**config.mk**
```make
export PLATFORM = ihp-sg13g2
export DESIGN_NAME = tomasulo_core
export DESIGN_NICKNAME = d
export VERILOG_FILES = /design/src/rtl/tomasulo_core.sv
export SDC_FILE = /design/constraint.sdc
export NUM_CORES = 2
export LEC_CHECK = 0
export ABC_AREA = 1
export BUFFER_PORTS_ARGS = -buffer_cell sg13g2_buf_2
export CAP_MARGIN = 20
export CORE_MARGIN = 17
export CORE_UTILIZATION = 65
export DETAILED_ROUTE_END_ITERATION = 7
export PLACE_DENSITY_LB_ADDON = 0.12
export SETUP_SLACK_MARGIN = 0.4
export SYNTH_ARGS = -nofsm -noshare
export SYNTH_HDL_FRONTEND = slang
export SYNTH_SLANG_ARGS = --single-unit
```
**constraint.sdc**
```tcl
create_clock -name clk1 -period 6.5 [get_ports clk1]
set_input_delay 0.65 -clock clk1 [delete_from_list [all_inputs] [get_ports clk1]]
set_output_delay 0.65 -clock clk1 [all_outputs]
set_load 0.005 [all_outputs]
```
**src/rtl/tomasulo_core.sv**
```systemverilog
// -----------------------------------------------------------------------------
// tomasulo_core
//   Out-of-order integer execution core built on Tomasulo's algorithm with an
//   8-entry reorder buffer. Each cycle it tries to issue the instruction at
//   `pc` from a 16x16 instruction memory into the add or mul reservation
//   stations. It executes out of order on a 1-cycle adder and a 3-cycle
//   non-pipelined multiplier, and retires results in program order into a
//   16 x 16-bit register file.
//
//   Instruction: [15:12] op (1 ADD, 2 SUB, 3 MUL, others NOP), [11:8] rd,
//                [7:4] rs1, [3:0] rs2.
//
// Ports
//   clk1          in   1  clock, all state updates on the rising edge
//   rst           in   1  synchronous active-high reset
//   pc            in   4  instruction-memory index to issue this cycle
//   imem_we       in   1  instruction-memory write enable
//   imem_addr     in   4  instruction-memory write address
//   imem_wdata    in  16  instruction-memory write data
//   stall         out  1  combinational: instruction at pc cannot issue now
//   commit_valid  out  1  registered: one instruction retired on last edge
//   commit_rd     out  4  destination register of the retired instruction
//   commit_value  out 16  value written to that register
// -----------------------------------------------------------------------------
module tomasulo_core (
  input  logic        clk1,
  input  logic        rst,
  input  logic [3:0]  pc,
  input  logic        imem_we,
  input  logic [3:0]  imem_addr,
  input  logic [15:0] imem_wdata,
  output logic        stall,
  output logic        commit_valid,
  output logic [3:0]  commit_rd,
  output logic [15:0] commit_value
);

  localparam logic [3:0] OP_ADD = 4'd1;
  localparam logic [3:0] OP_SUB = 4'd2;
  localparam logic [3:0] OP_MUL = 4'd3;

  typedef struct packed {
    logic        busy;
    logic [15:0] vj;
    logic [15:0] vk;
    logic [2:0]  qj;
    logic [2:0]  qk;
    logic        qj_v;
    logic        qk_v;
    logic [2:0]  dest;
  } rs_t;

  typedef struct packed {
    logic        busy;
    logic        ready;
    logic [3:0]  rd;
    logic [15:0] value;
  } rob_t;

  typedef struct packed {
    logic [15:0] v;
    logic [2:0]  q;
    logic        q_v;
  } src_t;

  // ---------------------------------------------------------------------------
  // State
  // ---------------------------------------------------------------------------
  logic [15:0] imem_q   [16];
  logic [15:0] rf_val_q [16];
  logic [15:0] rf_val_d [16];
  logic [2:0]  rf_tag_q [16];
  logic [2:0]  rf_tag_d [16];
  logic        rf_tv_q  [16];
  logic        rf_tv_d  [16];

  rob_t        rob_q [8];
  rob_t        rob_d [8];
  logic [2:0]  head_q, head_d;
  logic [2:0]  tail_q, tail_d;
  logic [3:0]  count_q, count_d;

  rs_t         add_rs_q  [3];
  rs_t         add_rs_d  [3];
  logic        add_sub_q [3];
  logic        add_sub_d [3];
  rs_t         mul_rs_q  [3];
  rs_t         mul_rs_d  [3];

  logic        alu_valid_q, alu_valid_d;
  logic [2:0]  alu_tag_q, alu_tag_d;
  logic [15:0] alu_val_q, alu_val_d;

  logic        mul_busy_q, mul_busy_d;
  logic [1:0]  mul_cnt_q, mul_cnt_d;
  logic [2:0]  mul_tag_q, mul_tag_d;
  logic [15:0] mul_a_q, mul_a_d;
  logic [15:0] mul_b_q, mul_b_d;

  logic        commit_valid_q, commit_valid_d;
  logic [3:0]  commit_rd_q, commit_rd_d;
  logic [15:0] commit_value_q, commit_value_d;

  // ---------------------------------------------------------------------------
  // Decode and result buses
  // ---------------------------------------------------------------------------
  logic [15:0] instr;
  logic [3:0]  op, rd, rs1, rs2;
  logic        is_add, is_mul, rob_full, do_issue, do_commit;
  logic        alu_bus_v, mul_bus_v;
  logic [15:0] mul_prod;

  assign instr  = imem_q[pc];
  assign op     = instr[15:12];
  assign rd     = instr[11:8];
  assign rs1    = instr[7:4];
  assign rs2    = instr[3:0];
  assign is_add = (op == OP_ADD) || (op == OP_SUB);
  assign is_mul = (op == OP_MUL);

  // The adder result is on its bus for the cycle after dispatch; the
  // multiplier's bus fires in the last of its three execute cycles.
  assign alu_bus_v = alu_valid_q;
  assign mul_bus_v = mul_busy_q && (mul_cnt_q == 2'd0);
  assign mul_prod  = mul_a_q * mul_b_q;

  assign do_commit = rob_q[head_q].busy && rob_q[head_q].ready;

  // ---------------------------------------------------------------------------
  // Reservation-station search: lowest free slot, lowest ready slot
  // ---------------------------------------------------------------------------
  logic       add_free, mul_free, add_rdy, mul_rdy;
  logic [1:0] add_free_idx, mul_free_idx, add_rdy_idx, mul_rdy_idx;

  always_comb begin
    // NOTE: every variable gets a default first so no path leaves it
    // unassigned, which would otherwise infer a latch.
    add_free = 1'b0; add_free_idx = '0;
    mul_free = 1'b0; mul_free_idx = '0;
    add_rdy  = 1'b0; add_rdy_idx  = '0;
    mul_rdy  = 1'b0; mul_rdy_idx  = '0;
    // Scan downwards so the lowest matching index is the last one written.
    for (int i = 2; i >= 0; i--) begin
      if (!add_rs_q[i].busy) begin
        add_free = 1'b1; add_free_idx = 2'(i);
      end
      if (!mul_rs_q[i].busy) begin
        mul_free = 1'b1; mul_free_idx = 2'(i);
      end
      if (add_rs_q[i].busy && !add_rs_q[i].qj_v && !add_rs_q[i].qk_v) begin
        add_rdy = 1'b1; add_rdy_idx = 2'(i);
      end
      if (mul_rs_q[i].busy && !mul_rs_q[i].qj_v && !mul_rs_q[i].qk_v) begin
        mul_rdy = 1'b1; mul_rdy_idx = 2'(i);
      end
    end
    // The multiplier is not pipelined: it only takes work when idle.
    mul_rdy = mul_rdy && !mul_busy_q;
  end

  assign rob_full = (count_q == 4'd8);
  assign stall    = !rst && ((is_add && (!add_free || rob_full)) ||
                             (is_mul && (!mul_free || rob_full)));
  assign do_issue = !rst && (is_add || is_mul) && !stall;

  // ---------------------------------------------------------------------------
  // Source operand resolution at issue: register, completed ROB entry,
  // this cycle's broadcast, or wait on the tag.
  // ---------------------------------------------------------------------------
  function automatic src_t resolve(input logic [3:0] r);
    src_t       s;
    logic [2:0] t;
    t     = rf_tag_q[r];
    s.v   = rf_val_q[r];
    s.q   = t;
    s.q_v = 1'b0;
    if (rf_tv_q[r]) begin
      if (rob_q[t].ready)                      s.v   = rob_q[t].value;
      else if (alu_bus_v && (alu_tag_q == t))  s.v   = alu_val_q;
      else if (mul_bus_v && (mul_tag_q == t))  s.v   = mul_prod;
      else                                     s.q_v = 1'b1;
    end
    return s;
  endfunction

  // Capture any broadcast a waiting station is listening for.
  function automatic rs_t wake(input rs_t e);
    rs_t w;
    w = e;
    if (e.qj_v && alu_bus_v && (e.qj == alu_tag_q)) begin w.vj = alu_val_q; w.qj_v = 1'b0; end
    if (e.qj_v && mul_bus_v && (e.qj == mul_tag_q)) begin w.vj = mul_prod;  w.qj_v = 1'b0; end
    if (e.qk_v && alu_bus_v && (e.qk == alu_tag_q)) begin w.vk = alu_val_q; w.qk_v = 1'b0; end
    if (e.qk_v && mul_bus_v && (e.qk == mul_tag_q)) begin w.vk = mul_prod;  w.qk_v = 1'b0; end
    return w;
  endfunction

  src_t src1, src2;
  rs_t  new_rs;

  assign src1   = resolve(rs1);
  assign src2   = resolve(rs2);
  assign new_rs = '{busy: 1'b1, vj: src1.v, vk: src2.v, qj: src1.q, qk: src2.q,
                    qj_v: src1.q_v, qk_v: src2.q_v, dest: tail_q};

  // ---------------------------------------------------------------------------
  // Next state
  // ---------------------------------------------------------------------------
  always_comb begin
    rf_val_d       = rf_val_q;
    rf_tag_d       = rf_tag_q;
    rf_tv_d        = rf_tv_q;
    rob_d          = rob_q;
    head_d         = head_q;
    tail_d         = tail_q;
    add_sub_d      = add_sub_q;
    alu_valid_d    = 1'b0;
    alu_tag_d      = alu_tag_q;
    alu_val_d      = alu_val_q;
    mul_busy_d     = mul_busy_q;
    mul_cnt_d      = mul_cnt_q;
    mul_tag_d      = mul_tag_q;
    mul_a_d        = mul_a_q;
    mul_b_d        = mul_b_q;
    commit_valid_d = 1'b0;
    commit_rd_d    = commit_rd_q;
    commit_value_d = commit_value_q;

    // Broadcast: wake stations and mark ROB entries complete.
    for (int i = 0; i < 3; i++) begin
      add_rs_d[i] = wake(add_rs_q[i]);
      mul_rs_d[i] = wake(mul_rs_q[i]);
    end
    if (alu_bus_v) begin
      rob_d[alu_tag_q].ready = 1'b1;
      rob_d[alu_tag_q].value = alu_val_q;
    end
    if (mul_bus_v) begin
      rob_d[mul_tag_q].ready = 1'b1;
      rob_d[mul_tag_q].value = mul_prod;
      mul_busy_d             = 1'b0;
    end else if (mul_busy_q) begin
      mul_cnt_d = mul_cnt_q - 2'd1;
    end

    // Dispatch frees the station on the same edge.
    if (add_rdy) begin
      add_rs_d[add_rdy_idx].busy = 1'b0;
      alu_valid_d = 1'b1;
      alu_tag_d   = add_rs_q[add_rdy_idx].dest;
      alu_val_d   = add_sub_q[add_rdy_idx]
                  ? add_rs_q[add_rdy_idx].vj - add_rs_q[add_rdy_idx].vk
                  : add_rs_q[add_rdy_idx].vj + add_rs_q[add_rdy_idx].vk;
    end
    if (mul_rdy) begin
      mul_rs_d[mul_rdy_idx].busy = 1'b0;
      mul_busy_d = 1'b1;
      mul_cnt_d  = 2'd2;
      mul_tag_d  = mul_rs_q[mul_rdy_idx].dest;
      mul_a_d    = mul_rs_q[mul_rdy_idx].vj;
      mul_b_d    = mul_rs_q[mul_rdy_idx].vk;
    end

    // Commit the head entry.
    if (do_commit) begin
      rf_val_d[rob_q[head_q].rd] = rob_q[head_q].value;
      if (rf_tv_q[rob_q[head_q].rd] && (rf_tag_q[rob_q[head_q].rd] == head_q))
        rf_tv_d[rob_q[head_q].rd] = 1'b0;
      rob_d[head_q].busy  = 1'b0;
      rob_d[head_q].ready = 1'b0;
      head_d         = head_q + 3'd1;
      commit_valid_d = 1'b1;
      commit_rd_d    = rob_q[head_q].rd;
      commit_value_d = rob_q[head_q].value;
    end

    // Issue after commit so a fresh rename of rd overrides the tag clear.
    if (do_issue) begin
      rob_d[tail_q] = '{busy: 1'b1, ready: 1'b0, rd: rd, value: 16'd0};
      tail_d        = tail_q + 3'd1;
      rf_tag_d[rd]  = tail_q;
      rf_tv_d[rd]   = 1'b1;
      if (is_add) begin
        add_rs_d[add_free_idx]  = new_rs;
        add_sub_d[add_free_idx] = (op == OP_SUB);
      end else begin
        mul_rs_d[mul_free_idx] = new_rs;
      end
    end

    count_d = count_q + 4'(do_issue) - 4'(do_commit);
  end

  // ---------------------------------------------------------------------------
  // Registers
  // ---------------------------------------------------------------------------
  // NOTE: the instruction memory is deliberately left out of reset so a
  // program loaded before or during reset survives it; all machine state
  // below is cleared because in-flight work must be discarded.
  always_ff @(posedge clk1) begin
    if (imem_we) imem_q[imem_addr] <= imem_wdata;
  end

  // NOTE: sequential state uses non-blocking assignments so every register
  // samples its pre-edge value regardless of statement order.
  always_ff @(posedge clk1) begin
    if (rst) begin
      for (int k = 0; k < 16; k++) begin
        rf_val_q[k] <= 16'(k);
        rf_tag_q[k] <= '0;
        rf_tv_q[k]  <= 1'b0;
      end
      for (int i = 0; i < 8; i++) rob_q[i] <= '0;
      for (int i = 0; i < 3; i++) begin
        add_rs_q[i]  <= '0;
        add_sub_q[i] <= 1'b0;
        mul_rs_q[i]  <= '0;
      end
      head_q         <= '0;
      tail_q         <= '0;
      count_q        <= '0;
      alu_valid_q    <= 1'b0;
      alu_tag_q      <= '0;
      alu_val_q      <= '0;
      mul_busy_q     <= 1'b0;
      mul_cnt_q      <= '0;
      mul_tag_q      <= '0;
      mul_a_q        <= '0;
      mul_b_q        <= '0;
      commit_valid_q <= 1'b0;
      commit_rd_q    <= '0;
      commit_value_q <= '0;
    end else begin
      rf_val_q       <= rf_val_d;
      rf_tag_q       <= rf_tag_d;
      rf_tv_q        <= rf_tv_d;
      rob_q          <= rob_d;
      add_rs_q       <= add_rs_d;
      add_sub_q      <= add_sub_d;
      mul_rs_q       <= mul_rs_d;
      head_q         <= head_d;
      tail_q         <= tail_d;
      count_q        <= count_d;
      alu_valid_q    <= alu_valid_d;
      alu_tag_q      <= alu_tag_d;
      alu_val_q      <= alu_val_d;
      mul_busy_q     <= mul_busy_d;
      mul_cnt_q      <= mul_cnt_d;
      mul_tag_q      <= mul_tag_d;
      mul_a_q        <= mul_a_d;
      mul_b_q        <= mul_b_d;
      commit_valid_q <= commit_valid_d;
      commit_rd_q    <= commit_rd_d;
      commit_value_q <= commit_value_d;
    end
  end

  assign commit_valid = commit_valid_q;
  assign commit_rd    = commit_rd_q;
  assign commit_value = commit_value_q;

endmodule

```
After elaboration in Yosys (flattened, before gate mapping):

Memory sizes are Yosys's and may differ from the RTL's.
Index checks and enable logic that the tools add are counted.

* equality and inequality tests: 34
* $lt $le $gt $ge: 24
* reductions and logical operators: 112
* multiply operators: 1
* muxes and demuxes: 199
* add/subtract/negate cells: 7
* bitwise operators: 18

Operators by type and width (count)
* $bwmux 176: 7
* $mux 132: 6
* $mux 176: 4
* $mux 16: 43
* $bwmux 132: 4
* $demux 22 s3: 7
* $demux 44 s2: 4
* $bwmux 256: 1
* $bmux 22 s3: 3
* $bmux 44 s2: 2
* $mux 44: 4
* $mux 43: 4
* $mux 21: 7
* $bmux 16 s4: 2
* $mux 22: 4
* $eq 3x3->1: 29
* $logic_and 1x1->1: 83
* $demux 16 s4: 1
* $mux 1: 61
* $bwmux 48: 1
* $bmux 3 s4: 3
* $mux 2: 15
* $ge 4x4->1 const B: 6
* $not 3->4: 6
* other kinds (35): 88

* bits in registers: 852
* memory bits (writable): 256
* memories: 1
* output and inout port bits: 22
* word-level logic and storage cells: 542
* input port bits: 27

Memories
* imem_q: words 16, bits a word 16, read ports 1, clocked after memory_dff 0, wr ports 1, RTL line 69 `logic [15:0] imem_q [16];`

Longest topological paths before layout:

* depth in word-level cells: 16
* mapped depth: 42
* depth with buffers taken out: 39

Worst setup path after synthesis:

OpenSTA, ideal clock, no wires.

* path type: input to register
* from: input pc[2]
* to: register add_rs_q[11] (netlist bit)
* arrival time: 3.066 ns
* slack: 3.310 ns
* cell stages on the path: 29
* required time: 6.376 ns
* path through: buf_2 buf_4 buf_4 buf_4 nand2_1 a221oi_1 o21ai_1 nand2_1 buf_2 buf_2 a21oi_1 o21ai_1 nand3_1 nand3_1 nand2_1 buf_2 buf_2 a21oi_1 o21ai_1 nand3_1 nor2b_1 buf_2 buf_4 a21oi_1 a221oi_1 nor2b_1 buf_2 a221oi_1 nor2_1

* cells in the longest elaborated chain, start to end: 14
* elaborated cells between the ends (all ways): 38

Ends and longest elaborated chain
* start: declaration: RTL line 28 `input logic [3:0] pc,`
* $mem_v2 16x16 (*)
* $not 4->5 (not written as such): RTL line 173, 174, 177
* $bmux 3 s4: RTL line 173 `t = rf_tag_q[r];`
* $mux 3 (not written as such) (2 in series): RTL line 173
* $not 3->4 (not written as such) or $eq 3x3->1 (tied branches): RTL line 178, 180
* $bmux 22 s3 or $logic_and 1x1->1 (tied branches): RTL line 178, 180
* $mux 21 (not written as such) or $mux 16 (tied branches): RTL line 178, 180
* $mux 21 (not written as such) or $mux 16 (tied branches): RTL line 178, 179
* $mux 16: RTL line 178 `if (rob_q[t].ready) s.v = rob_q[t].value;`
* $mux 16: RTL line 177 `if (rf_tv_q[r]) begin`
* $bwmux 132: RTL line 283 `add_rs_d[add_free_idx] = new_rs;`
* $mux 132: RTL line 282 `if (is_add) begin`
* $mux 132 (*): RTL line 277 `if (do_issue) begin`
* end signal: assignment: RTL line 337 `add_rs_q <= add_rs_d;`
* end: declaration: RTL line 83 `rs_t add_rs_q [3];`

Every way passes the cells marked *; elsewhere a longest branch is shown, timed or not. The select of a mux whose other input is x is not followed.
A chain may end at the register's enable or synchronous reset.

Worst setup path after layout:

* from: input pc[2]
* to: register add_rs_q[20] (netlist bit)

The elaborated chain is that of the path after synthesis.

==> results.py <==
metrics = {
    "critical_path": {
        "max_stage_delay_ps": 330,
        "cp_data_arrival_time_ps": 5480,
        "crit_type": "in2reg",
        "cp.required_ps": 6790,
        "cp_max_fo": 8,
        "critPathMostFrequentCell": "buf_1",
        "cp-start-kind": "primary input",
        "end_kind": "flop",
        "slowest_stage": "o21ai_1",
    },
    "sta": {
        "period_minus_slack_ps": 5190,
        "drv_fanout": 1,
        "period_share_pct": 79.9,
        "hold_violations": 0,
        "worst_pin_slew_ps": 1330,
        "fin_setup_tns_ps": 0,
        "relSlewSlack_pct": 46.8,
        "fmax_mhz": 193,
        "setup_viol": 0,
        "skew_ps": 30.0,
        "maxSlewViolCount": 0,
        "rsz0062_at_grt": "false",
    },
    "cts": {
        "clkTransAtPathRegs_ps": 30,
        "clock_sinks": 1108,
        "cts_tree": "built",
        "cts.htree.levels": 5,
        "cts_root_buffer": "buf_16",
        "hold_buffers": 0,
        "cts_setup_buffers": 0,
        "cts_max_path_buffers": 4,
        "clk_latency_ps": 430,
        "cts_buffers": 188,
        "postCtsResizedCells": 0,
    },
    "routing": {
        "drt-initial-drc-count": 7653,
        "ant_nets": 0,
        "vias_per_cell": 6.80,
        "dr.pass1.iters": 5,
        "drt-wirelength-per-cell_um": 31.8,
        "num_vias": 75900,
        "remaining_drc_errors": 0,
        "routed_wl_um": 355000,
    },
    "logic_synthesis": {
        "syn_area_per_cell_um2": 13.3,
        "ys_types": 38,
        "yosysWarnings": 1,
        "syn_area_um2": 131000,
        "synth_seq_cells": 1108,
        "syn_inst": 9868,
        "synth_seq_area_share_pct": 41.5,
    },
    "global_routing": {
        "grt_pass1_vias": 70400,
        "grt_pass1_wl_um": 523000,
        "grt_usage_pct": 19.0,
        "gr-total-overflow": 0,
        "grt_max_degree": 17,
        "antenna_found_initial": 1,
    },
    "floorplanning": {
        "n_tap_cell": 0,
        "num_io_pins": 49,
        "core_um2": 200000,
        "num_rows": 118,
        "start_util_pct": 65.4,
        "die_h_um": 483,
        "die_w_um": 483,
        "die-area_um2": 233000,
    },
    "cells_and_area": {
        "layout.nets": 11200,
        "synthToLayoutAreaGrowth_pct": 11.7,
        "fill_cells": 9532,
        "layoutNonFillerInstCount": 11200,
        "drive_above_1_share_pct": 4.15,
        "final_cell_area_um2": 146000,
        "num_antenna_cells": 0,
    },
    "power": {
        "p_leak_uw": 4.11,
        "p_per_area_nw_per_um2": 135,
        "vdd_drop_max_mv": 5.43,
    },
    "status": {
        "violations": "max-fanout violations",
        "status": "finished, violations left",
    },
    "placement": {
        "placed_area_um2": 137000,
        "io_buffers": 48,
        "dpl.cell_count": 11000,
        "place_congestion": 0.638,
        "dpl.hpwl_um": 282000,
    },
    "run": {
        "drv_cap": 0,
    },
    "hold_path": {
        "hold_class": "reg2reg",
    },
}
## where the power goes
group | switching (µW) | internal, µW | total (µW)
clock | 2240 | 4450 | 6690
combinational | 2190 | 819 | 3010
sequential | 193 | 9760 | 9960
## flip-flops by register name, summed over array words and instances (netlist names), 16 cells and up
register and count:
rf_tv_q 16, add_rs_q 132, mul_rs_q 132, imem_q 256, rf_val_q 256, mul_b_q 16, commit_value 16, rob_q 176
alu_val_q 16, rf_tag_q 48, mul_a_q 16
## final cells by class
cell class	instances	area [µm²]	area share [%]
clock buffer	199	9030	6.18
clock inverter	1	10.9	0.00745
sequential	1108	54300	37.1
timing repair buffer	1149	8440	5.77
inverter	827	4540	3.11
tie	1108	8040	5.50
multi-input combinational	6774	61800	42.3
## critical path: cells and delay by family
kind            cells  cell delay [ps]
compound gates     10             1300
simple gates        8             1080
buf+inv            14             2450
## logic make-up after synthesis
logic type | Yosys count | synth area share (%)
AO/OA/AOI/OAI | 3523 | 25.8
XOR/XNOR | 248 | 2.75
buffers and inverters | 1985 | 11.3
flip-flops | 1108 | 41.5
multiplexers | 5 | 0.0693
other | 1 | 0.00555
AND/OR/NAND/NOR | 2998 | 18.7
## per-layer routing
metal | wire length (µm) | track usage, % | vias up
Metal5 | 4720 | 0.525 | -
Metal1 | - | - | 35400
Metal3 | 148000 | 28.7 | 5603
Metal4 | 52100 | 5.27 | 402
Metal2 | 150000 | 43.2 | 34500
## layout by cell type (no fill, tap or decap), types with 184 or more instances in the layout
master,Yosys,layout
a21oi_1,1558,1558
o21ai_1,1442,1442
nand2_1,1220,1220
dfrbpq_1,1108,1108
tiehi,1,1108
buf_1,847,1096
inv_1,809,809
nor2_1,613,613
nand3_1,518,518
a22oi_1,293,293
buf_16,10,199
a221oi_1,184,184
## cells in the mapped netlist, drive strengths merged
library cell     n  share of area [%]
inv            827                3.5
mux2             5              0.069
xor2            92                1.0
buf           1158                7.8
and2            37               0.26
nand3          518                3.6
and4             1              0.011
xnor2          156                1.7
a21o            13               0.13
tiehi            1             0.0055
nor3           136               0.95
nor4            16               0.13
o21ai         1442                 10
nor2           636                3.6
and3             4              0.039
a221oi         184                2.0
nand3b          43               0.42
a22oi          293                2.4
or2             16               0.11
nand2         1349                7.8
nor2b           55               0.39
a21oi         1591                 11
nand2b         169                1.2
nand4           18               0.15
dfrbpq        1108                 41
## worst paths after layout
kind / end / startpoint / cells past startpoint / slack [ps]
setup / recovery: add_rs_q[20] / pc[2] / 32 / 1310
hold / removal: commit_value[7] / commit_value[7] / 2 / 280
setup reg to reg: add_rs_q[14] / imem_q[6][2] / 27 / 1920
hold reg to reg: commit_value[7] / commit_value[7] / 2 / 280
## per-stage QoR
stage               utilization, %  worst slack [ps]  hold slack [ps]  power [µW]
floorplan                        -              3310              266       11900
global placement              68.6              1250              275       12800
detailed placement            68.6              1130              278       12900
CTS                           73.1              1610              284       19500
global route                  73.1              1150              295       20100
finish                        73.1              1310              282       19700
No activity file was read; power rests on OpenSTA's default activity.
